The PDK used here is ASAP7 with modified .lib files: the timing, capacitance and power values were changed, while the .lef, .gds and wire RC files are unchanged. All results below are for the modified .lib, and differ from what the original PDK gives.

===== src/rtl/sort_sequence_datapath.sv =====
// Responder for the sort controller's go/done handshake: each go rising edge runs one datapath step of a topological node sort.
// Latency: 1 cycle (reset/check/set), N_NODES+1 (width/element list), 1+entries scanned (choose); no backpressure, done held until go falls.
module sort_sequence_datapath #(
  parameter int N_NODES = 8,
  parameter int IDX_W   = 3
) (
  input  logic                       clk,
  input  logic                       program_reset,
  input  logic [N_NODES-1:0]         node_valid_mask,
  input  logic [N_NODES*N_NODES-1:0] dep_mask,
  input  logic                       go_reset_data,
  input  logic                       go_calculate_width,
  input  logic                       go_set_element_seq,
  input  logic                       go_choose_next_node,
  input  logic                       go_check_node,
  input  logic                       go_set_node_seq,
  output logic                       data_reset_done,
  output logic                       width_calculated,
  output logic                       element_seq_set,
  output logic                       node_chosen,
  output logic                       all_nodes_set,
  output logic                       node_checked,
  output logic                       node_valid,
  output logic                       node_seq_set,
  output logic [N_NODES*IDX_W-1:0]   node_seq,
  output logic [IDX_W:0]             seq_count,
  output logic                       cycle_error
);

  localparam int N_OPS = 6;
  localparam logic [2:0] OP_RST    = 3'd0;
  localparam logic [2:0] OP_WID    = 3'd1;
  localparam logic [2:0] OP_ELEM   = 3'd2;
  localparam logic [2:0] OP_CHOOSE = 3'd3;
  localparam logic [2:0] OP_CHECK  = 3'd4;
  localparam logic [2:0] OP_SET    = 3'd5;

  typedef enum logic [3:0] {
    S_IDLE, S_R_HOLD, S_W_SCAN, S_W_DONE, S_E_SCAN, S_E_DONE,
    S_C_SCAN, S_C_DONE, S_C_ALL, S_K_DONE, S_S_DONE, S_WAIT
  } state_t;

  state_t state_q, state_d;
  logic [2:0] op_q, op_d;

  logic [N_OPS-1:0] go_vec, go_prev_q, go_rise, start;

  logic [IDX_W:0]   width_q, fail_q, seq_count_q, steps_q, wptr_q;
  logic [IDX_W-1:0] cursor_q, pos_q, cand_q, scan_idx_q;
  logic [N_NODES-1:0] placed_q;
  logic [IDX_W-1:0] list_q [N_NODES];
  logic [IDX_W-1:0] seq_q  [N_NODES];
  logic cycle_error_q, node_valid_q;

  logic [IDX_W-1:0]   entry, pos_next;
  logic               entry_placed, all_done, cand_ok;
  logic [N_NODES-1:0] cand_row;
  logic [IDX_W:0]     fail_inc, remaining;

  assign go_vec  = {go_set_node_seq, go_check_node, go_choose_next_node,
                    go_set_element_seq, go_calculate_width, go_reset_data};
  assign go_rise = go_vec & ~go_prev_q;
  // Isolate the lowest set bit so the first-listed go wins on overlap.
  assign start   = (state_q == S_IDLE) ? (go_rise & (~go_rise + N_OPS'(1))) : '0;

  assign entry        = list_q[pos_q];
  assign entry_placed = placed_q[entry];
  assign pos_next     = (({1'b0, pos_q} + (IDX_W+1)'(1)) == width_q) ? '0 : pos_q + IDX_W'(1);
  assign all_done     = (width_q == '0) || (seq_count_q == width_q) || cycle_error_q;
  assign cand_row     = dep_mask[cand_q*N_NODES +: N_NODES];
  assign cand_ok      = ((cand_row & node_valid_mask & ~placed_q) == '0) &&
                        ((cand_row & ~node_valid_mask) == '0);
  assign fail_inc     = fail_q + (IDX_W+1)'(1);
  assign remaining    = width_q - seq_count_q;

  always_ff @(posedge clk) begin
    if (program_reset) begin
      state_q <= S_IDLE;
      op_q    <= OP_RST;
    end else begin
      state_q <= state_d;
      op_q    <= op_d;
    end
  end

  // Tracks go levels even through reset so a go still high afterwards cannot retrigger.
  always_ff @(posedge clk) begin
    go_prev_q <= go_vec;
  end

  always_comb begin
    state_d = state_q;
    op_d    = op_q;
    unique case (state_q)
      S_IDLE: begin
        if (start[OP_RST]) begin
          state_d = S_R_HOLD;  op_d = OP_RST;
        end else if (start[OP_WID]) begin
          state_d = S_W_SCAN;  op_d = OP_WID;
        end else if (start[OP_ELEM]) begin
          state_d = S_E_SCAN;  op_d = OP_ELEM;
        end else if (start[OP_CHOOSE]) begin
          state_d = all_done ? S_C_ALL : S_C_SCAN;
          op_d    = OP_CHOOSE;
        end else if (start[OP_CHECK]) begin
          state_d = S_K_DONE;  op_d = OP_CHECK;
        end else if (start[OP_SET]) begin
          state_d = S_S_DONE;  op_d = OP_SET;
        end
      end
      S_R_HOLD, S_C_ALL, S_WAIT: begin
        if (!go_vec[op_q]) state_d = S_IDLE;
      end
      S_W_SCAN: begin
        if (scan_idx_q == IDX_W'(N_NODES-1)) state_d = S_W_DONE;
      end
      S_E_SCAN: begin
        if (scan_idx_q == IDX_W'(N_NODES-1)) state_d = S_E_DONE;
      end
      S_C_SCAN: begin
        if (!entry_placed) state_d = S_C_DONE;
        else if ((steps_q + (IDX_W+1)'(1)) >= width_q) state_d = S_C_ALL;
      end
      S_W_DONE, S_E_DONE, S_C_DONE, S_K_DONE, S_S_DONE: state_d = S_WAIT;
      default: state_d = S_IDLE;
    endcase

    data_reset_done  = (state_q == S_R_HOLD) && go_reset_data;
    width_calculated = (state_q == S_W_DONE) && go_calculate_width;
    element_seq_set  = (state_q == S_E_DONE) && go_set_element_seq;
    node_chosen      = (state_q == S_C_DONE) && go_choose_next_node;
    all_nodes_set    = (state_q == S_C_ALL)  && go_choose_next_node;
    node_checked     = (state_q == S_K_DONE) && go_check_node;
    node_valid       = node_checked && node_valid_q;
    node_seq_set     = (state_q == S_S_DONE) && go_set_node_seq;
    seq_count        = seq_count_q;
    cycle_error      = cycle_error_q;
    node_seq         = '0;
    for (int k = 0; k < N_NODES; k++) node_seq[k*IDX_W +: IDX_W] = seq_q[k];
  end

  always_ff @(posedge clk) begin
    if (program_reset) begin
      width_q       <= '0;
      fail_q        <= '0;
      seq_count_q   <= '0;
      steps_q       <= '0;
      wptr_q        <= '0;
      cursor_q      <= '0;
      pos_q         <= '0;
      cand_q        <= '0;
      scan_idx_q    <= '0;
      placed_q      <= '0;
      cycle_error_q <= 1'b0;
      node_valid_q  <= 1'b0;
      for (int i = 0; i < N_NODES; i++) begin
        list_q[i] <= '0;
        seq_q[i]  <= '0;
      end
    end else begin
      if (start[OP_RST]) begin
        placed_q      <= '0;
        seq_count_q   <= '0;
        cursor_q      <= '0;
        fail_q        <= '0;
        cycle_error_q <= 1'b0;
        for (int i = 0; i < N_NODES; i++) seq_q[i] <= '0;
      end
      if (start[OP_WID]) begin
        width_q    <= '0;
        scan_idx_q <= '0;
      end
      if (start[OP_ELEM]) begin
        wptr_q     <= '0;
        scan_idx_q <= '0;
      end
      if (start[OP_CHOOSE]) begin
        pos_q   <= cursor_q;
        steps_q <= '0;
      end
      if (start[OP_CHECK]) begin
        node_valid_q <= cand_ok;
        if (cand_ok) begin
          fail_q <= '0;
        end else begin
          fail_q <= fail_inc;
          // Every remaining candidate has failed in a row: nothing can ever be placed.
          if (fail_inc == remaining) cycle_error_q <= 1'b1;
        end
      end
      if (start[OP_SET]) begin
        if (seq_count_q < (IDX_W+1)'(N_NODES)) seq_q[seq_count_q[IDX_W-1:0]] <= cand_q;
        placed_q[cand_q] <= 1'b1;
        seq_count_q      <= seq_count_q + (IDX_W+1)'(1);
        fail_q           <= '0;
      end
      if (state_q == S_W_SCAN) begin
        width_q    <= width_q + (IDX_W+1)'(node_valid_mask[scan_idx_q]);
        scan_idx_q <= scan_idx_q + IDX_W'(1);
      end
      if (state_q == S_E_SCAN) begin
        if (node_valid_mask[scan_idx_q]) begin
          list_q[wptr_q[IDX_W-1:0]] <= scan_idx_q;
          wptr_q <= wptr_q + (IDX_W+1)'(1);
        end
        scan_idx_q <= scan_idx_q + IDX_W'(1);
      end
      if (state_q == S_C_SCAN) begin
        if (!entry_placed) begin
          cand_q   <= entry;
          cursor_q <= pos_next;
        end else begin
          pos_q   <= pos_next;
          steps_q <= steps_q + (IDX_W+1)'(1);
        end
      end
    end
  end

endmodule


===== config.mk =====
export PLATFORM = asap7
export DESIGN_NAME = sort_sequence_datapath
export DESIGN_NICKNAME = d
export VERILOG_FILES = /design/src/rtl/sort_sequence_datapath.sv
export SDC_FILE = /design/constraint.sdc
export NUM_CORES = 1
export LEC_CHECK = 0
export BC_NLDM_LIB_FILES = /design/modified/asap7sc7p5t_AO_RVT_FF_nldm_211120.lib /design/modified/asap7sc7p5t_INVBUF_RVT_FF_nldm_220122.lib /design/modified/asap7sc7p5t_OA_RVT_FF_nldm_211120.lib /design/modified/asap7sc7p5t_SIMPLE_RVT_FF_nldm_211120.lib /design/modified/asap7sc7p5t_SEQ_RVT_FF_nldm_220123.lib
export BUFFER_PORTS_ARGS = -buffer_cell BUFx2_ASAP7_75t_R
export CORE_ASPECT_RATIO = 0.75
export CORE_MARGIN = 1.2
export CORE_UTILIZATION = 45
export CORNER = BC
export DETAILED_ROUTE_END_ITERATION = 8
export MAX_ROUTING_LAYER = M5
export PLACE_DENSITY_LB_ADDON = 0.1
export SLEW_MARGIN = 20
export SYNTH_ARGS = -nofsm -noshare
export SYNTH_HDL_FRONTEND = slang
export SYNTH_SLANG_ARGS = --single-unit

===== constraint.sdc =====
# times in ps, capacitances in fF
create_clock -name clk -period 440 [get_ports clk]
set_input_delay 88 -clock clk [delete_from_list [all_inputs] [get_ports clk]]
set_output_delay 88 -clock clk [all_outputs]
set_load 3 [all_outputs]

===== asap7_excerpts/config.mk =====
# Excerpt of asap7/config.mk
# The design's config.mk overrides what is set with ?=.
export DONT_USE_CELLS          = *x1p*_ASAP7* *xp*_ASAP7*
export DONT_USE_CELLS          += SDF* ICG*
export IO_PLACER_H             ?= M4
export IO_PLACER_V             ?= M5
export MIN_ROUTING_LAYER       ?= M2
export MIN_CLK_ROUTING_LAYER   ?= M4
export MAX_ROUTING_LAYER       ?= M7

===== asap7_excerpts/tech.lef =====
# Excerpt of asap7/lef/asap7_tech_1x_201209.lef
LAYER M2
  TYPE ROUTING ;
  DIRECTION HORIZONTAL ;
  WIDTH 0.018 ;
  PITCH 0.045 0.036 ;
END M2
LAYER M3
  TYPE ROUTING ;
  DIRECTION VERTICAL ;
  PITCH 0.036 ;
  WIDTH 0.018 ;
END M3
LAYER M4
  TYPE ROUTING ;
  DIRECTION HORIZONTAL ;
  PITCH 0.048 ;
  WIDTH 0.024 ;
END M4
LAYER M5
  TYPE ROUTING ;
  DIRECTION VERTICAL ;
  PITCH 0.048 ;
  WIDTH 0.024 ;
END M5
LAYER M6
  TYPE ROUTING ;
  DIRECTION HORIZONTAL ;
  PITCH 0.064 ;
  WIDTH 0.032 ;
END M6
LAYER M7
  TYPE ROUTING ;
  DIRECTION VERTICAL ;
  PITCH 0.064 ;
  WIDTH 0.032 ;
  TYPE ROUTING ;
  DIRECTION VERTICAL ;
END M7
# Excerpt of asap7/lef/asap7sc7p5t_28_R_1x_220121a.lef
SITE asap7sc7p5t
  CLASS CORE ;
  SIZE 0.054 BY 0.270 ;
END asap7sc7p5t

===== asap7_excerpts/setRC.tcl =====
# Excerpt of asap7/setRC.tcl
# Resistance in kohm and capacitance in fF, per um of wire. Final timing uses extracted values instead.
set_layer_rc -layer M2 -resistance 4.62311E-02 -capacitance 1.84542E-01
set_layer_rc -layer M3 -resistance 3.63251E-02 -capacitance 1.53955E-01
set_layer_rc -layer M4 -resistance 2.03083E-02 -capacitance 1.89434E-01
set_layer_rc -layer M5 -resistance 1.93005E-02 -capacitance 1.71593E-01
set_layer_rc -layer M6 -resistance 1.18619E-02 -capacitance 1.76146E-01
set_layer_rc -layer M7 -resistance 1.25311E-02 -capacitance 1.47030E-01
set_wire_rc -signal -resistance 3.23151E-02 -capacitance 1.73323E-01
set_wire_rc -clock -resistance 5.13971E-02 -capacitance 1.44549E-01

===== asap7_excerpts/modified/cells.lib =====
/* modified .lib: these are not the original PDK's values */
/* An excerpt, not the whole library; the values are the modified ones that the flow read. Cells:
   for some kinds of gate, the type with the most instances after synthesis (run 1). Some cells of
   the worst setup path after synthesis (run 1) are included. Some of that path's arcs have their
   delay table, with only the index points near the path's slews and loads. Where several tables fit
   an arc's edges, the slowest sets its delay; tables that set no delay on this path are left out.
   Further tables are examples, with their first few index points only. Units and nominal
   conditions, the same in each file, are given once. Other cells, attributes and tables are
   omitted. */
/* /design/modified/asap7sc7p5t_AO_RVT_FF_nldm_211120.lib (modified) */
library (asap7sc7p5t_AO_RVT_FF_nldm_211120) {
  delay_model : table_lookup;
  capacitive_load_unit (1,ff);
  leakage_power_unit : "1pW";
  time_unit : "1ps";
  voltage_unit : "1V";
  input_threshold_pct_fall : 50;
  input_threshold_pct_rise : 50;
  nom_voltage : 0.77;
  output_threshold_pct_fall : 50;
  output_threshold_pct_rise : 50;
  slew_lower_threshold_pct_fall : 10;
  slew_lower_threshold_pct_rise : 10;
  slew_upper_threshold_pct_fall : 90;
  slew_upper_threshold_pct_rise : 90;
  lu_table_template (delay_template_7x7_x1) {
    variable_1 : input_net_transition;
    variable_2 : total_output_net_capacitance;
  }
  power_lut_template (power_template_7x7_x1) {
    variable_1 : input_transition_time;
    variable_2 : total_output_net_capacitance;
  }
  cell (AO211x2_ASAP7_75t_R) {
    area : 0.23328;
    pin (Y) {
      direction : output;
      function : "(A1 * A2) + (B) + (C)";
      timing () {
        related_pin : "B";
        timing_sense : positive_unate;
        timing_type : combinational;
        when : "(A1 * !A2 * !C)";
        cell_fall (delay_template_7x7_x1) {
          index_1 ("5, 10");
          index_2 ("1.44, 2.88");
          values ( \
            "14.5585, 16.7076", \
            "15.5411, 17.678" \
          );
        }
      }
    }
    pin (A1) {
      direction : input;
      capacitance : 0.99904;
      rise_capacitance : 0.983469;
      fall_capacitance : 0.99904;
    }
    pin (A2) {
      direction : input;
      capacitance : 0.946684;
      rise_capacitance : 0.937693;
      fall_capacitance : 0.946684;
    }
    pin (B) {
      direction : input;
      capacitance : 0.903784;
      rise_capacitance : 0.888468;
      fall_capacitance : 0.903784;
    }
    pin (C) {
      direction : input;
      capacitance : 0.944065;
      rise_capacitance : 0.944065;
      fall_capacitance : 0.942056;
    }
  }
  cell (AO21x1_ASAP7_75t_R) {
    area : 0.08748;
    leakage_power () {
      value : 116.461;
    }
    pin (Y) {
      direction : output;
      function : "(A1 * A2) + (B)";
      internal_power () {
        related_pin : "B";
        when : "(!A1 * !A2)";
        rise_power (power_template_7x7_x1) {
          index_1 ("5, 10");
          index_2 ("0.72, 1.44, 2.88");
          values ( \
            "0.151967, 0.159116, 0.165316", \
            "0.14467, 0.150553, 0.15697" \
          );
        }
      }
    }
    pin (A1) {
      direction : input;
      capacitance : 0.620008;
      rise_capacitance : 0.620008;
      fall_capacitance : 0.611597;
    }
    pin (A2) {
      direction : input;
      capacitance : 0.634173;
      rise_capacitance : 0.634173;
      fall_capacitance : 0.634001;
    }
    pin (B) {
      direction : input;
      capacitance : 0.634463;
      rise_capacitance : 0.626818;
      fall_capacitance : 0.634463;
    }
  }
}
/* /design/modified/asap7sc7p5t_INVBUF_RVT_FF_nldm_220122.lib (modified) */
library (asap7sc7p5t_INVBUF_RVT_FF_nldm_211120) {
  lu_table_template (delay_template_7x7_x1) {
    variable_1 : input_net_transition;
    variable_2 : total_output_net_capacitance;
  }
  cell (BUFx2_ASAP7_75t_R) {
    area : 0.0729;
    leakage_power () {
      value : 163.52;
    }
    pin (Y) {
      direction : output;
      function : "A";
      timing () {
        related_pin : "A";
        timing_sense : positive_unate;
        timing_type : combinational;
        cell_rise (delay_template_7x7_x1) {
          index_1 ("5, 10, 20");
          index_2 ("1.44, 2.88");
          values ( \
            "12.1913, 14.3885", \
            "13.6562, 15.8478", \
            "16.2523, 18.4302" \
          );
        }
      }
    }
    pin (A) {
      direction : input;
      capacitance : 0.490486;
      rise_capacitance : 0.490486;
      fall_capacitance : 0.4902;
    }
  }
  cell (INVx1_ASAP7_75t_R) {
    area : 0.04374;
    leakage_power () {
      value : 83.1713;
    }
    pin (Y) {
      direction : output;
      function : "!A";
      timing () {
        related_pin : "A";
        timing_sense : negative_unate;
        timing_type : combinational;
        cell_rise (delay_template_7x7_x1) {
          index_1 ("5, 10");
          index_2 ("0.72, 1.44, 2.88");
          values ( \
            "4.22141, 5.82654, 8.96965", \
            "5.42272, 7.19338, 10.3223" \
          );
        }
      }
    }
    pin (A) {
      direction : input;
      capacitance : 0.574321;
      rise_capacitance : 0.57429;
      fall_capacitance : 0.574321;
    }
  }
}
/* /design/modified/asap7sc7p5t_OA_RVT_FF_nldm_211120.lib (modified) */
library (asap7sc7p5t_OA_RVT_FF_nldm_211120) {
  lu_table_template (delay_template_7x7_x1) {
    variable_1 : input_net_transition;
    variable_2 : total_output_net_capacitance;
  }
  cell (OA211x2_ASAP7_75t_R) {
    area : 0.11664;
    pin (Y) {
      direction : output;
      function : "(A1 * B * C) + (A2 * B * C)";
      timing () {
        related_pin : "B";
        timing_sense : positive_unate;
        timing_type : combinational;
        when : "(A1 * A2 * C)";
        cell_fall (delay_template_7x7_x1) {
          index_1 ("5, 10, 20");
          index_2 ("1.44, 2.88, 5.76");
          values ( \
            "24.8038, 27.5963, 32.0322", \
            "26.3399, 29.1292, 33.5753", \
            "29.3737, 32.167, 36.6149" \
          );
        }
      }
    }
    pin (A1) {
      direction : input;
      capacitance : 0.373405;
      rise_capacitance : 0.370281;
      fall_capacitance : 0.373405;
    }
    pin (A2) {
      direction : input;
      capacitance : 0.393589;
      rise_capacitance : 0.393346;
      fall_capacitance : 0.393589;
    }
    pin (B) {
      direction : input;
      capacitance : 0.301542;
      rise_capacitance : 0.301542;
      fall_capacitance : 0.296901;
    }
    pin (C) {
      direction : input;
      capacitance : 0.30861;
      rise_capacitance : 0.30861;
      fall_capacitance : 0.303008;
    }
  }
  cell (OAI21x1_ASAP7_75t_R) {
    area : 0.11664;
    leakage_power () {
      value : 249.083;
    }
    pin (Y) {
      direction : output;
      function : "(!A1 * !A2) + (!B)";
    }
    pin (A1) {
      direction : input;
      capacitance : 0.855055;
      rise_capacitance : 0.855055;
      fall_capacitance : 0.845195;
    }
    pin (A2) {
      direction : input;
      capacitance : 0.744455;
      rise_capacitance : 0.743551;
      fall_capacitance : 0.744455;
    }
    pin (B) {
      direction : input;
      capacitance : 0.951434;
      rise_capacitance : 0.951006;
      fall_capacitance : 0.951434;
    }
  }
}
/* /design/modified/asap7sc7p5t_SIMPLE_RVT_FF_nldm_211120.lib (modified) */
library (asap7sc7p5t_SIMPLE_RVT_FF_nldm_250407) {
  lu_table_template (delay_template_7x7) {
    variable_1 : input_net_transition;
    variable_2 : total_output_net_capacitance;
  }
  power_lut_template (power_template_7x7) {
    variable_1 : input_transition_time;
    variable_2 : total_output_net_capacitance;
  }
  cell (AND2x2_ASAP7_75t_R) {
    area : 0.08748;
    cell_leakage_power : 185.521;
    leakage_power () {
      value : 185.521;
    }
    pin (Y) {
      direction : output;
      function : "(A * B)";
      timing () {
        related_pin : "A";
        timing_sense : positive_unate;
        timing_type : combinational;
        cell_rise (delay_template_7x7) {
          index_1 ("5, 10");
          index_2 ("1.44, 2.88");
          values ( \
            "10.4085, 12.1907", \
            "11.1032, 12.8837" \
          );
        }
      }
    }
    pin (A) {
      direction : input;
      capacitance : 0.537251;
      rise_capacitance : 0.537251;
      fall_capacitance : 0.526524;
    }
    pin (B) {
      direction : input;
      capacitance : 0.54816;
      rise_capacitance : 0.547332;
      fall_capacitance : 0.54816;
    }
  }
  cell (MAJx2_ASAP7_75t_R) {
    area : 0.13122;
    cell_leakage_power : 191.955;
    leakage_power () {
      value : 191.955;
    }
    pin (Y) {
      direction : output;
      function : "(A * B) + (A * C) + (B * C)";
      timing () {
        related_pin : "A";
        timing_sense : positive_unate;
        timing_type : combinational;
        cell_rise (delay_template_7x7) {
          index_1 ("5, 10");
          index_2 ("1.44, 2.88, 5.76");
          values ( \
            "10.7173, 12.3754, 15.212", \
            "11.6488, 13.3043, 16.134" \
          );
        }
      }
    }
    pin (A) {
      direction : input;
      capacitance : 0.653488;
      rise_capacitance : 0.653488;
      fall_capacitance : 0.653185;
    }
    pin (B) {
      direction : input;
      capacitance : 1.23819;
      rise_capacitance : 1.22725;
      fall_capacitance : 1.23819;
    }
    pin (C) {
      direction : input;
      capacitance : 1.06629;
      rise_capacitance : 1.06376;
      fall_capacitance : 1.06629;
    }
  }
  cell (NAND2x1_ASAP7_75t_R) {
    area : 0.08748;
    cell_leakage_power : 146.046;
    leakage_power () {
      value : 146.046;
    }
    pin (Y) {
      direction : output;
      function : "(!A) + (!B)";
      timing () {
        related_pin : "B";
        timing_sense : negative_unate;
        timing_type : combinational;
        cell_fall (delay_template_7x7) {
          index_1 ("5, 10");
          index_2 ("0.72, 1.44, 2.88");
          values ( \
            "5.99395, 7.79938, 11.2888", \
            "7.33323, 9.49528, 13.0584" \
          );
        }
      }
    }
    pin (A) {
      direction : input;
      capacitance : 1.00345;
      rise_capacitance : 1.00345;
      fall_capacitance : 0.972138;
    }
    pin (B) {
      direction : input;
      capacitance : 1.00491;
      rise_capacitance : 1.00341;
      fall_capacitance : 1.00491;
    }
  }
  cell (NOR2x1_ASAP7_75t_R) {
    area : 0.08748;
    cell_leakage_power : 120.187;
    leakage_power () {
      value : 120.187;
    }
    pin (Y) {
      direction : output;
      function : "(!A * !B)";
      timing () {
        related_pin : "A";
        timing_sense : negative_unate;
        timing_type : combinational;
        cell_rise (delay_template_7x7) {
          index_1 ("5, 10");
          index_2 ("0.72, 1.44, 2.88");
          values ( \
            "4.59917, 5.87965, 8.38411", \
            "5.42528, 6.74663, 9.26362" \
          );
        }
      }
    }
    pin (A) {
      direction : input;
      capacitance : 0.740819;
      rise_capacitance : 0.71587;
      fall_capacitance : 0.740819;
    }
    pin (B) {
      direction : input;
      capacitance : 0.750849;
      rise_capacitance : 0.750849;
      fall_capacitance : 0.749516;
    }
  }
  cell (OR3x1_ASAP7_75t_R) {
    area : 0.08748;
    cell_leakage_power : 109.21;
    leakage_power () {
      value : 109.21;
    }
    pin (Y) {
      direction : output;
      function : "(A) + (B) + (C)";
      timing () {
        related_pin : "C";
        timing_sense : positive_unate;
        timing_type : combinational;
        cell_fall (delay_template_7x7) {
          index_1 ("10, 20");
          index_2 ("0.72, 1.44");
          values ( \
            "17.5376, 19.7188", \
            "18.9849, 21.1561" \
          );
        }
      }
      internal_power () {
        related_pin : "C";
        rise_power (power_template_7x7) {
          index_1 ("5, 10");
          index_2 ("0.72, 1.44");
          values ( \
            "0.294603, 0.304244", \
            "0.287269, 0.294935" \
          );
        }
      }
    }
    pin (A) {
      direction : input;
      capacitance : 0.529493;
      rise_capacitance : 0.529493;
      fall_capacitance : 0.528498;
    }
    pin (B) {
      direction : input;
      capacitance : 0.496681;
      rise_capacitance : 0.487183;
      fall_capacitance : 0.496681;
    }
    pin (C) {
      direction : input;
      capacitance : 0.523477;
      rise_capacitance : 0.512862;
      fall_capacitance : 0.523477;
    }
  }
  cell (XNOR2x2_ASAP7_75t_R) {
    area : 0.16038;
    cell_leakage_power : 372.02;
    leakage_power () {
      value : 372.02;
    }
    pin (Y) {
      direction : output;
      function : "(A * B) + (!A * !B)";
      timing () {
        related_pin : "A";
        timing_sense : non_unate;
        timing_type : combinational;
        cell_rise (delay_template_7x7) {
          index_1 ("5, 10");
          index_2 ("1.44, 2.88");
          values ( \
            "18.0397, 20.0123", \
            "19.0449, 21.0222" \
          );
        }
      }
    }
    pin (A) {
      direction : input;
      capacitance : 0.844147;
      rise_capacitance : 0.839147;
      fall_capacitance : 0.844147;
    }
    pin (B) {
      direction : input;
      capacitance : 0.791185;
      rise_capacitance : 0.791185;
      fall_capacitance : 0.716209;
    }
  }
}
/* /design/modified/asap7sc7p5t_SEQ_RVT_FF_nldm_220123.lib (modified) */
library (asap7sc7p5t_SEQ_RVT_FF_nldm_220123) {
  lu_table_template (delay_template_7x7) {
    variable_1 : input_net_transition;
    variable_2 : total_output_net_capacitance;
  }
  power_lut_template (passive_power_template_7x1) {
    variable_1 : input_transition_time;
  }
  cell (DFFHQNx1_ASAP7_75t_R) {
    area : 0.2916;
    leakage_power () {
      value : 367.703;
    }
    pin (QN) {
      direction : output;
      function : "IQN";
      timing () {
        related_pin : "CLK";
        timing_sense : non_unate;
        timing_type : rising_edge;
        cell_rise (delay_template_7x7) {
          index_1 ("5, 10, 20");
          index_2 ("0.72, 1.44, 2.88");
          values ( \
            "35.4426, 38.9405, 44.6595", \
            "37.0942, 40.5503, 46.2758", \
            "39.7863, 43.2863, 49.0042" \
          );
        }
      }
    }
    pin (CLK) {
      direction : input;
      capacitance : 0.381067;
      rise_capacitance : 0.377738;
      fall_capacitance : 0.381067;
      internal_power () {
        when : "(!D * !QN)";
        fall_power (passive_power_template_7x1) {
          index_1 ("5, 10, 20");
          values ( \
            "0.562052, 0.557515, 0.553478" \
          );
        }
      }
    }
    pin (D) {
      direction : input;
      capacitance : 0.453585;
      rise_capacitance : 0.453585;
      fall_capacitance : 0.452057;
    }
    ff (IQN,IQNN) {
      clocked_on : "CLK";
      next_state : "!D";
    }
  }
}

The following results are with the modified .lib, not the original.
; Cells and area after synthesis (run 1), for the excerpt's cell types
[synth_cells_by_type]
columns = cell, count, total_area_um2
row1 = DFFHQNx1, 102, 29.743
row2 = INVx1, 90, 3.937
row3 = OR3x1, 63, 5.511
row4 = AO21x1, 61, 5.336
row5 = AND2x2, 56, 4.899
row6 = NAND2x1, 56, 4.899
row7 = BUFx2, 43, 3.135
row8 = NOR2x1, 33, 2.887
row9 = OAI21x1, 32, 3.732
row10 = OA211x2, 28, 3.266
row11 = XNOR2x2, 13, 2.085
row12 = AO211x2, 3, 0.700
row13 = MAJx2, 2, 0.262
row14 = other types (27), 231, 25.982
row15 = total, 813, 96.374

; Worst setup path after synthesis (run 1), arc by arc
; OpenSTA, ideal clock, no wires.
[synth_path_start]
path_kind = input -> register
input_arrival_ps = 88.0
[synth_arcs]
columns = cell, pins, edge_in_out, input_transition_ps, fanout, output_load_fF, cell_delay_ps, out_arrival_ps
row1 = NAND2x1, B to Y, rise to fall, 0.0, 1, 0.30, 3.8, 91.8
row2 = OA211x2, B to Y, fall to fall, 8.6, 1, 0.45, 24.0, 115.8
row3 = OA21x2, A2 to Y, fall to fall, 8.6, 2, 1.54, 17.5, 133.3
row4 = AO211x2, B to Y, fall to fall, 8.1, 3, 1.99, 16.0, 149.3
row5 = OR2x2, B to Y, fall to fall, 8.0, 1, 0.49, 13.2, 162.5
row6 = BUFx2, A to Y, fall to fall, 5.0, 8, 4.89, 17.4, 179.8
row7 = OR3x1, C to Y, fall to fall, 14.4, 1, 0.49, 17.5, 197.3
row8 = BUFx2, A to Y, fall to fall, 6.4, 7, 5.44, 18.5, 215.8
row9 = NAND2x1, B to Y, fall to rise, 15.7, 1, 0.30, 9.0, 224.8
row10 = OA211x2, B to Y, rise to rise, 12.2, 1, 0.49, 19.0, 243.8
row11 = BUFx2, A to Y, rise to rise, 7.4, 1, 0.45, 11.4, 255.1
[synth_capture]
t_arrival_ps = 255.1
required_ps = 424.4
path_slack_ps = 169.3

The following results are with the modified .lib, not the original.
==> summary.txt, run 1 <==
Critical path
  • CP Max Fanout: 20
  • Worst R2R Path Depth: 8
  • Kind of critical path: reg2reg
  • Worst setup path start: cand_q[1]
  • Startpoint Class: register
  • Crit path DAT: 351 ps
  • Most used cell, CP: OA211x2
  • Crit end category: register
  • Worst flop-to-flop path endpoint: fail_q[2]
  • Crit path capture: fail_q[2]
  • CP max-delay cell: DFFHQNx1
  • R2r startpoint: cand_q[1]
  • Cells along the critical path: INVx1, AO21x1, AO32x1, OR3x1, AO222x2, OR4x1, OA211x2, OA211x2
  • CP peak stage delay: 86 ps
  • Reg2Reg Setup Slack: 132 ps
  • Worst path required time: 483 ps

Floorplan
  • Die Height: 15.1 microns
  • Die X-Extent: 19.3 microns
  • Site Rows: 46
  • I/O pin cnt: 117
  • Die Area: 291 sq um
  • Initial cell density of the core: 0.461
  • Core Region: 209 sq um

Drt
  • DRC Markers: 0
  • DR vias/cell: 7.90
  • Wire per inst: 2.38 microns
  • Initial DRC Count: 241
  • Routed via count: 7761
  • Antenna-violating nets left: 0
  • Drt pass-1 iters: 4
  • Routed wire length: 2340 microns

STA
  • Final min period: 308 ps
  • Tcrit/Tclk final: 0.700
  • Worst Tran Pin Value: 143 ps
  • RSZ-0062 raised after global routing: false
  • Setup total negative slack: 0 ps
  • Setup Skew: 4.38 ps
  • Headroom to the max-slew limit: 0.553
  • Finish-stage setup viols: 0
  • Hold Slack: 40.2 ps
  • Final Hold Viols: 0
  • Fmax: 3.25 GHz
  • Slew Viols, Final: 0
  • Setup ws final: 132 ps

Clocking
  • Sink Count: 102
  • CTS tree: done
  • CTS resizes: 0
  • Clock Pin Slew Worst Setup and Hold Paths: 19 ps
  • Post-CTS setup buffer count: 0
  • CTS Buf Count: 9
  • Clock latency on the worst-skew pair: 46 ps
  • H-tree depth: 3
  • Cts hold-fix bufs: 0
  • Root buf cell: BUFx4
  • Clock buffer depth: 2

Placement
  • Port buffer count: 116
  • Place WS: 128 ps
  • Dpl hpwl: 1770 microns
  • Placer Congestion: 0.612
  • Placed Area: 103 sq um

Global route
  • Largest net degree at the start of global routing: 39
  • First-pass GRT wire length: 3620 microns
  • Vias in the first global route: 7022
  • Congestion Overflow GR: 0
  • GRT Total Usage: 0.125

Worst hold path
  • Hold Path Class: reg2reg

Logic synthesis
  • Mean Syn Cell Area: 0.119 sq um
  • Post-Syn Area: 96.4 sq um
  • Dominant cell type by area after synthesis: DFFHQNx1
  • Most common library cells after synthesis: DFFHQNx1, INVx1, OR3x1
  • Synthesized instance count: 813
  • Post-Syn Nets: 894
  • Synth unique cells: 40
  • Ys flop type: DFFHQNx1
  • Yosys top cell area share: 0.309
  • Most frequent cell after synthesis: DFFHQNx1
  • Yosys Warn Count: 1
  • Async S/R FF share, synth: 0
  • Yosys reg bits: 102
  • Seq/Total Area, Yosys: 0.309
  • Synth top area cells: DFFHQNx1, OR3x1, AO21x1

Power
  • Share of total power in combinational logic: 0.315
  • Clk network pwr share: 0.281
  • Sw frac: 0.320
  • Peak supply drop: 2.25 mV
  • Net Switching: 248 uW
  • LEAKAGE: 0.148 uW
  • Flop pwr share: 0.403
  • Internal power: 526 uW
  • Pwr per Cell Area: 7360 nW/um^2

Final layout
  • Design area: 105 sq um
  • Nets: 967
  • Final core utilization: 0.503
  • Ant diodes: 0
  • Fraction of layout cells with a size suffix above 1: 0.330
  • Layout area overhead: 9.11%

Outcome
  • Status: complete, no violations

Job
  • Max-Cap Viols: 0
-- final cells by class --
class	instances	area, sq um
fill	1123	104
clock buffer	12	1.50
inverter	92	4.05
timing repair buffer	120	8.81
tap	92	2.68
multi-input combinational	561	57.8
sequential	102	29.7
clock inverter	4	0.612
-- power groups by stage --
stage | Clock (uW) | Sequential [uW] | Combinational [uW]
floorplan | 0 | 305 | 231
global placement | 0 | 322 | 241
detailed placement | 0 | 322 | 242
CTS | 220 | 312 | 243
global route | 229 | 313 | 255
finish | 218 | 312 | 244
-- cells in the final DEF (no fill, tap or decap), types with 11 or more instances in the layout --
cell	n
BUFx2	116
OA211x2	28
AND4x1	17
AO32x1	21
AOI21x1	14
OR3x1	63
OA21x2	32
NOR2x1	33
XNOR2x2	13
AND2x2	56
NOR3x1	11
AND3x1	50
DFFHQNx1	102
INVx1	90
AO21x1	61
OAI21x1	32
OR4x1	14
NAND2x1	56
-- routing by layer --
metal | part of all wire | wire (microns) | track usage | vias to the layer above
M7 | 0 | 0 | - | -
M1 | - | - | - | 2981
M5 | 0.032 | 76 | 0.0200 | 0
M2 | 0.43 | 1000 | 0.246 | 4209
M6 | 0 | 0 | - | 0
M3 | 0.44 | 1040 | 0.178 | 497
M4 | 0.096 | 226 | 0.0243 | 74
-- logic make-up (layout without fill, tap and decap cells) --
group	count (synthesis)	count (layout)	share of synthesized area
AND/OR/NAND/NOR	315	315	0.302
XOR/XNOR	17	17	0.0283
buffers and inverters	150	228	0.0921
flip-flops	102	102	0.309
AO/OA/AOI/OAI	226	226	0.264
adder cells (fa/ha/maj)	3	3	0.00484
-- flip-flops by register name, summed over array words and instances, names as in the netlist --
name,cells
wptr_q,3
seq_q,24
placed_q,8
scan_idx_q,3
cycle_error,1
fail_q,4
go_prev_q,6
node_valid_q,1
seq_count,4
pos_q,3
steps_q,4
op_q,3
cand_q,3
list_q,24
state_q,4
cursor_q,3
width_q,4
-- worst max-delay path: cells and delay by family (launching register included) --
| family | cells | cell delay, ps |
|---|---|---|
| DFF | 1 | 86 |
| and+or+nand+nor | 2 | 50 |
| AOI/OAI and AO/OA | 5 | 116 |
| buffers and inverters | 1 | 51 |
-- per-stage QoR --
| stage | power (uW) | cells |
|---|---|---|
| after global placement | 563 | 967 |
| after detailed placement | 564 | 967 |
| after floorplan | 536 | 813 |
| after CTS | 774 | 983 |
| final | 774 | 983 |
| after global routing | 797 | 983 |
-- worst min-delay path by stage --
stage	from	slack [ps]	end	depth (start not counted)
detailed placement	seq_q[0][1]	40	seq_q[0][1]	2
global placement	seq_q[2][0]	40	seq_q[2][0]	2
finish	seq_q[2][1]	40	seq_q[2][1]	2
floorplan	list_q[0][1]	39	list_q[0][1]	2
global route	go_check_node	39	go_prev_q[4]	1
CTS	go_check_node	40	go_prev_q[4]	1
Note: power is estimated with default switching activity, not from simulation.
==> run 2, diff against run 1 <==
- ABC_AREA: default -> 1
- clock period: 440 -> 293 ps (I/O delays scaled with it)
The following results are with the modified .lib, not the original.
==> run 2 against run 1 <==
Combinational power is 120% higher. Synthesized cell count up 21%. Clock power grew 93%. Critical path depth decreased by 3. Cell count is 20% higher. Clock skew decreased by 0.96 ps. Largest power group is now combinational logic.
==> summary.txt, run 2 <==
Clocking
  • CTS resizes: 0 (unchanged)
  • Cts hold-fix bufs: 0 (unchanged)
  • Root buf cell: BUFx4
  • CTS tree: done
  • H-tree depth: 3 (unchanged)
  • Clock Pin Slew Worst Setup and Hold Paths: 18 ps (about the same)
  • CTS Buf Count: 9 (unchanged)
  • Clock buffer depth: 2 (unchanged)
  • Post-CTS setup buffer count: 0 (unchanged)
  • Sink Count: 102 (unchanged)
  • Clock latency on the worst-skew pair: 46 ps (about the same)

STA
  • Tcrit/Tclk final: 0.778
  • Final Hold Viols: 0 (unchanged)
  • RSZ-0062 raised after global routing: false
  • Final min period: 228 ps
  • Setup total negative slack: 0 ps (unchanged)
  • Slew Viols, Final: 0 (unchanged)
  • Worst Tran Pin Value: 114 ps (-28.8 ps)
  • Hold Slack: 12.5 ps (-27.7 ps)
  • Finish-stage setup viols: 0 (unchanged)
  • Headroom to the max-slew limit: 0.643 (+0.0899)
  • Fmax: 4.39 GHz
  • Setup Skew: 3.41 ps (-0.962 ps)

Logic synthesis
  • Seq/Total Area, Yosys: 0.273 (-0.0355)
  • Dominant cell type by area after synthesis: DFFHQNx1
  • XOR/XNOR Fraction of Synth Area: 0.0236 (-0.00472)
  • Yosys top cell area share: 0.273 (-0.0355)
  • Compound-cell area share of the yosys netlist: 0.170 (-0.0947)
  • Post-Syn Nets: 1061 (+19%)
  • Mean Syn Cell Area: 0.111 sq um (-6.3%)
  • Post-Syn Area: 109 sq um (+13%)
  • Synthesized-area fraction occupied by and/or/nand/nor cells: 0.419 (+0.117)
  • Synthesized instance count: 980 (+21%)
  • Largest family of logic cells by synthesized area: simple AND/OR/NAND/NOR gates
  • Most common library cells after synthesis: NOR2x1, INVx1, DFFHQNx1
  • Yosys Warn Count: 1 (unchanged)
  • Most frequent cell after synthesis: NOR2x1
  • Ys flop type: DFFHQNx1
  • Async S/R FF share, synth: 0 (unchanged)
  • Yosys reg bits: 102 (unchanged)
  • Synth top area cells: DFFHQNx1, NOR2x1, INVx1
  • Adder and majority gate portion of the synthesized area: 0.00428 (-0.000556)
  • Synth unique cells: 36 (-10%)

Global route
  • GRT Total Usage: 0.119 (-0.00622)
  • Congestion Overflow GR: 0 (unchanged)
  • Largest net degree at the start of global routing: 38 (-2.6%)
  • Vias in the first global route: 7052 (+0.43%)
  • First-pass GRT wire length: 3720 microns (+2.7%)

Final layout
  • Fraction of layout cells with a size suffix above 1: 0.271 (-0.0592)
  • Commonest non-fill, non-tap cell in the layout: NOR2x1
  • Biggest regs: list_q x24, seq_q x24, placed_q x8
  • Most frequent cells in the layout: NOR2x1, INVx1, BUFx2, DFFHQNx1, AND2x2
  • Nets: 1162 (+20%)
  • Layout area overhead: 10.6%
  • Final core utilization: 0.509 (+0.00659)
  • Ant diodes: 0 (unchanged)
  • Fillers: 1326 (+18%)

Drt
  • Wire per inst: 2.02 microns (-15%)
  • DR vias/cell: 6.54 (-17%)
  • Antenna-violating nets left: 0 (unchanged)
  • Initial DRC Count: 126 (-48%)
  • Routed via count: 7738 (-0.30%)
  • Routed wire length: 2400 microns (+2.3%)
  • DRC Markers: 0 (unchanged)
  • Drt pass-1 iters: 3 (-1)

Worst hold path
  • Worst Hold Launch: go_calculate_width
  • Hold path cells: 1 (-1)
  • Hold Path Class: in2reg
  • Hold Path End: go_prev_q[1]

Placement
  • Port buffer count: 116 (unchanged)
  • Placer Congestion: 0.650 (+6.3%)
  • Dpl hpwl: 1900 microns (+7.2%)

Floorplan
  • Site Rows: 49 (+6.5%)
  • Die X-Extent: 20.4 microns (+5.5%)
  • Core Region: 236 sq um (+13%)
  • I/O pin cnt: 117 (unchanged)
  • Die Height: 15.9 microns (+5.3%)
  • Die Area: 323 sq um (+11%)
  • Initial cell density of the core: 0.460 (about the same)

Critical path
  • R2r startpoint: pos_q[0]
  • CP Max Fanout: 5 (-75%)
  • Worst setup path start: state_q[1]
  • Kind of critical path: reg2out
  • Startpoint Class: register
  • Crit path DAT: 169 ps (-182 ps)
  • Reg2Reg Setup Slack: 76 ps (-56 ps)
  • Worst R2R Path Depth: 16 (+8)
  • Worst path required time: 234 ps (-249 ps)
  • Crit end category: output pin
  • Worst flop-to-flop path endpoint: cursor_q[0]

Outcome
  • Status: complete, no violations

Power
  • Peak supply drop: 3.79 mV (+69%)
  • LEAKAGE: 0.173 uW (+17%)
  • Pwr per Cell Area: 11700 nW/um^2 (+59%)

Job
  • Max-Cap Viols: 0 (unchanged)
[run 2: cell count changes in the layout (fill, tap and decap cells not counted), sizes merged, moves of 24 or more]
cell	change
OR3	-63
INV	+111
NAND2	-49
AOI21	+29
NOR2	+211
NOR3	+34
AO21	-36
OA211	-24
[run 2: how the worst max path moves through the flow]
stage | to | slack, ps
6_report | node_valid | 65
5_1_grt | node_valid | 58
4_1_cts | node_valid | 64
3_5_place_dp | seq_q[0][2] | 68
3_3_place_gp | seq_q[4][0] | 70
2_1_floorplan | pos_q[2] | 101
[run 2: area by class of cell]
cell class	count	area, sq um	share of cell area
clock buffers	13	2.20	0.0183
clock inverters	3	0.262	0.00218
inverters	203	9.04	0.0751
multi-input cells	641	67.1	0.558
flip-flops and latches	102	29.7	0.247
well taps	98	2.86	0.0237
repair buffers	124	9.16	0.0761
[run 2: cells by family after synthesis]
logic type               Yosys count
adder cells (fa/ha/maj)            3
flip-flops                       102
AND/OR/NAND/NOR                  461
AO/OA/AOI/OAI                    161
buffers and inverters            237
XOR/XNOR                          16
[run 2: power by group]
group / switching [uW] / internal [uW]
logic: 285 / 243
clock network: 157 / 263
registers: 27.5 / 433
total: 469 / 939
[run 2: stage by stage]
step	instances	setup WS [ps]	instance area, sq um	power [uW]
2_1_floorplan	980	101	109	919
3_3_place_gp	1168	69.8	118	1000
3_5_place_dp	1168	67.8	118	1000
4_1_cts	1184	64.0	120	1410
5_1_grt	1184	58.4	120	1450
6_report	1184	65.2	120	1410
[run 2: layer usage]
layer | GRT usage | wire, microns | vias to the layer above
M5 | 0.0284 | 97 | 0
M1 | - | - | 3255
M7 | - | 0 | -
M6 | - | 0 | 0
M2 | 0.252 | 1200 | 4028
M3 | 0.145 | 924 | 376
M4 | 0.0234 | 171 | 79
[run 2: critical path, stage by stage, from the launching register on]
cell and delay, ps:
DFFHQNx1 53, INVx1 17, NOR2x1 13, AND3x1 15, AND2x2 10, BUFx2 14
==> run 3, diff against run 2 <==
- ABC_AREA: 1 -> 0
- clock period: 293 -> 230 ps (I/O delays scaled with it)
The following results are with the modified .lib, not the original.
==> run 3 against run 2 <==
Die area fell by 10%. Flip-flop and latch count did not move. Global-route usage rose by 0.89 points. Highest routed layer unchanged. Largest cell class unchanged. The flow now finishes with violations (setup timing).
==> summary.txt, run 3 (synthesis results as in run 1) <==
Outcome
  • Status: finished with violations
  • Failing checks: setup timing

Global route
  • First-pass GRT wire length: 3680 microns (-1.0%)
  • Congestion Overflow GR: 0 (unchanged)
  • Vias in the first global route: 7242 (+2.7%)
  • Largest net degree at the start of global routing: 24 (-37%)
  • GRT Total Usage: 0.128 (+0.00886)

Clocking
  • H-tree depth: 3 (unchanged)
  • Clock Pin Slew Worst Setup and Hold Paths: 22 ps (+4 ps)
  • Root buf cell: BUFx4
  • Clock buffer depth: 2 (unchanged)
  • CTS Buf Count: 9 (unchanged)
  • Clock latency on the worst-skew pair: 47 ps (about the same)
  • CTS tree: done
  • Sink Count: 102 (unchanged)

Placement
  • Placed Area: 109 sq um (-7.2%)
  • Dpl hpwl: 1910 microns (+0.61%)
  • Placer Congestion: 0.623 (-4.2%)
  • Port buffer count: 116 (unchanged)

Final layout
  • Commonest non-fill, non-tap cell in the layout: BUFx2
  • Most frequent cells in the layout: BUFx2, DFFHQNx1, INVx1, BUFx3, OR3x1
  • Fraction of layout cells with a size suffix above 1: 0.387 (+0.117)
  • Ant diodes: 0 (unchanged)
  • Layout area overhead: 17.8%
  • Sequential Area: 29.7 sq um (unchanged)
  • Biggest regs: list_q x24, seq_q x24, placed_q x8
  • Multi-input gate area: 58.1 sq um (-13%)
  • Nets: 1047 (-9.9%)
  • Fillers: 1077 (-19%)
  • Design area: 114 sq um (-5.7%)

Critical path
  • Crit end category: register
  • Startpoint Class: register
  • CP Max Fanout: 23 (+18)
  • Worst path required time: 275 ps (+41 ps)
  • Crit path DAT: 282 ps (+113 ps)
  • Kind of critical path: reg2reg

STA
  • Setup ws final: -6.88 ps (-72.0 ps)
  • Setup total negative slack: -26.3 ps (-26.3 ps)
  • Slew Viols, Final: 0 (unchanged)
  • Final min period: 237 ps
  • Finish-stage setup viols: 9 (+9)
  • Worst Tran Pin Value: 75.7 ps (-38.5 ps)
  • Fmax: 4.22 GHz
  • Headroom to the max-slew limit: 0.763 (+0.120)
  • Tcrit/Tclk final: 1.03
  • Final Hold Viols: 0 (unchanged)
  • RSZ-0062 raised after global routing: true
  • Setup Skew: 3.97 ps (+0.560 ps)

Floorplan
  • Site Rows: 46 (-6.1%)
  • Die Area: 291 sq um (-10%)
  • Die Height: 15.1 microns (-5.0%)
  • I/O pin cnt: 117 (unchanged)
  • Initial cell density of the core: 0.461 (about the same)
  • Core Region: 209 sq um (-12%)
  • Die X-Extent: 19.3 microns (-5.2%)

Drt
  • DR vias/cell: 7.57 (+16%)
  • Antenna-violating nets left: 0 (unchanged)
  • Initial DRC Count: 232 (+84%)
  • Wire per inst: 2.29 microns (+13%)
  • DRC Markers: 0 (unchanged)
  • Routed wire length: 2430 microns (+1.5%)
  • Routed via count: 8047 (+4.0%)
  • Drt pass-1 iters: 4 (+1)

Worst hold path
  • Hold Path Class: in2reg

Power
  • Peak supply drop: 5.35 mV (+41%)
  • Pwr per Cell Area: 14400 nW/um^2 (+23%)
  • LEAKAGE: 0.169 uW (-1.9%)

Job
  • Max-Cap Viols: 0 (unchanged)
run 3: what timing repair did:
| action | 4_1_cts | 5_1_grt |
|---|---|---|
| pin swaps | 2 | 4 |
| hold endpoints to repair | 5 | 0 |
| setup buffers | 1 | 4 |
| gates cloned | 0 | 2 |
| gates resized for setup | 0 | 3 |
| hold buffers | 5 | 0 |
| setup endpoints to repair | 7 | 17 |
run 3: worst max-delay path, stage by stage, from the launching register on:
cell,delay [ps]
DFFHQNx1,42
BUFx6f,20
NAND2x1,8
OA211x2,27
OR3x1,22
AO22x1,18
OA33x2,32
AO21x2,23
OA211x2,26
OA21x2,16
run 3: final timing paths:
kind	end	cells after the start	slack [ps]	startpoint
setup / recovery	pos_q[1]	9	-7	pos_q[0]
hold / removal	go_prev_q[4]	2	9	go_check_node
setup reg to reg	pos_q[1]	9	-7	pos_q[0]
hold reg to reg	seq_q[0][0]	2	40	seq_q[0][0]
run 3: layer usage:
metal / global-route usage / share of wire / wire, microns / up-vias
M4: 0.0209 / 0.093 / 227 / 72
M6: - / 0 / 0 / 0
M7: - / 0 / 0 / -
M3: 0.180 / 0.44 / 1070 / 493
M5: 0.0223 / 0.033 / 81 / 0
M2: 0.255 / 0.43 / 1050 / 4337
M1: - / - / - / 3145
run 3: area by class of cell:
class	instances	area share
timing repair buffer	198	0.141
clock buffer	11	0.0158
inverter	92	0.0358
multi-input combinational	563	0.512
clock inverter	5	0.0100
sequential	102	0.262
tap	92	0.0236
run 3: stage by stage:
stage	worst slack [ps]	cells	hold WS (ps)	util	total power, uW
6_report	-6.88	1063	8.92	0.543	1630
3_3_place_gp	-4.91	1035	39.8	0.523	1140
3_5_place_dp	-7.82	1035	39.5	0.523	1140
4_1_cts	-5.04	1057	8.07	0.539	1630
5_1_grt	-12.6	1063	6.76	0.543	1680
2_1_floorplan	-11.8	813	36.3	-	1030
run 3: power breakdown:
group          switching (uW)  internal, uW  leakage [uW]
Combinational             268           301         0.124
Clock                     214           283       0.00406
Sequential               20.5           544        0.0408
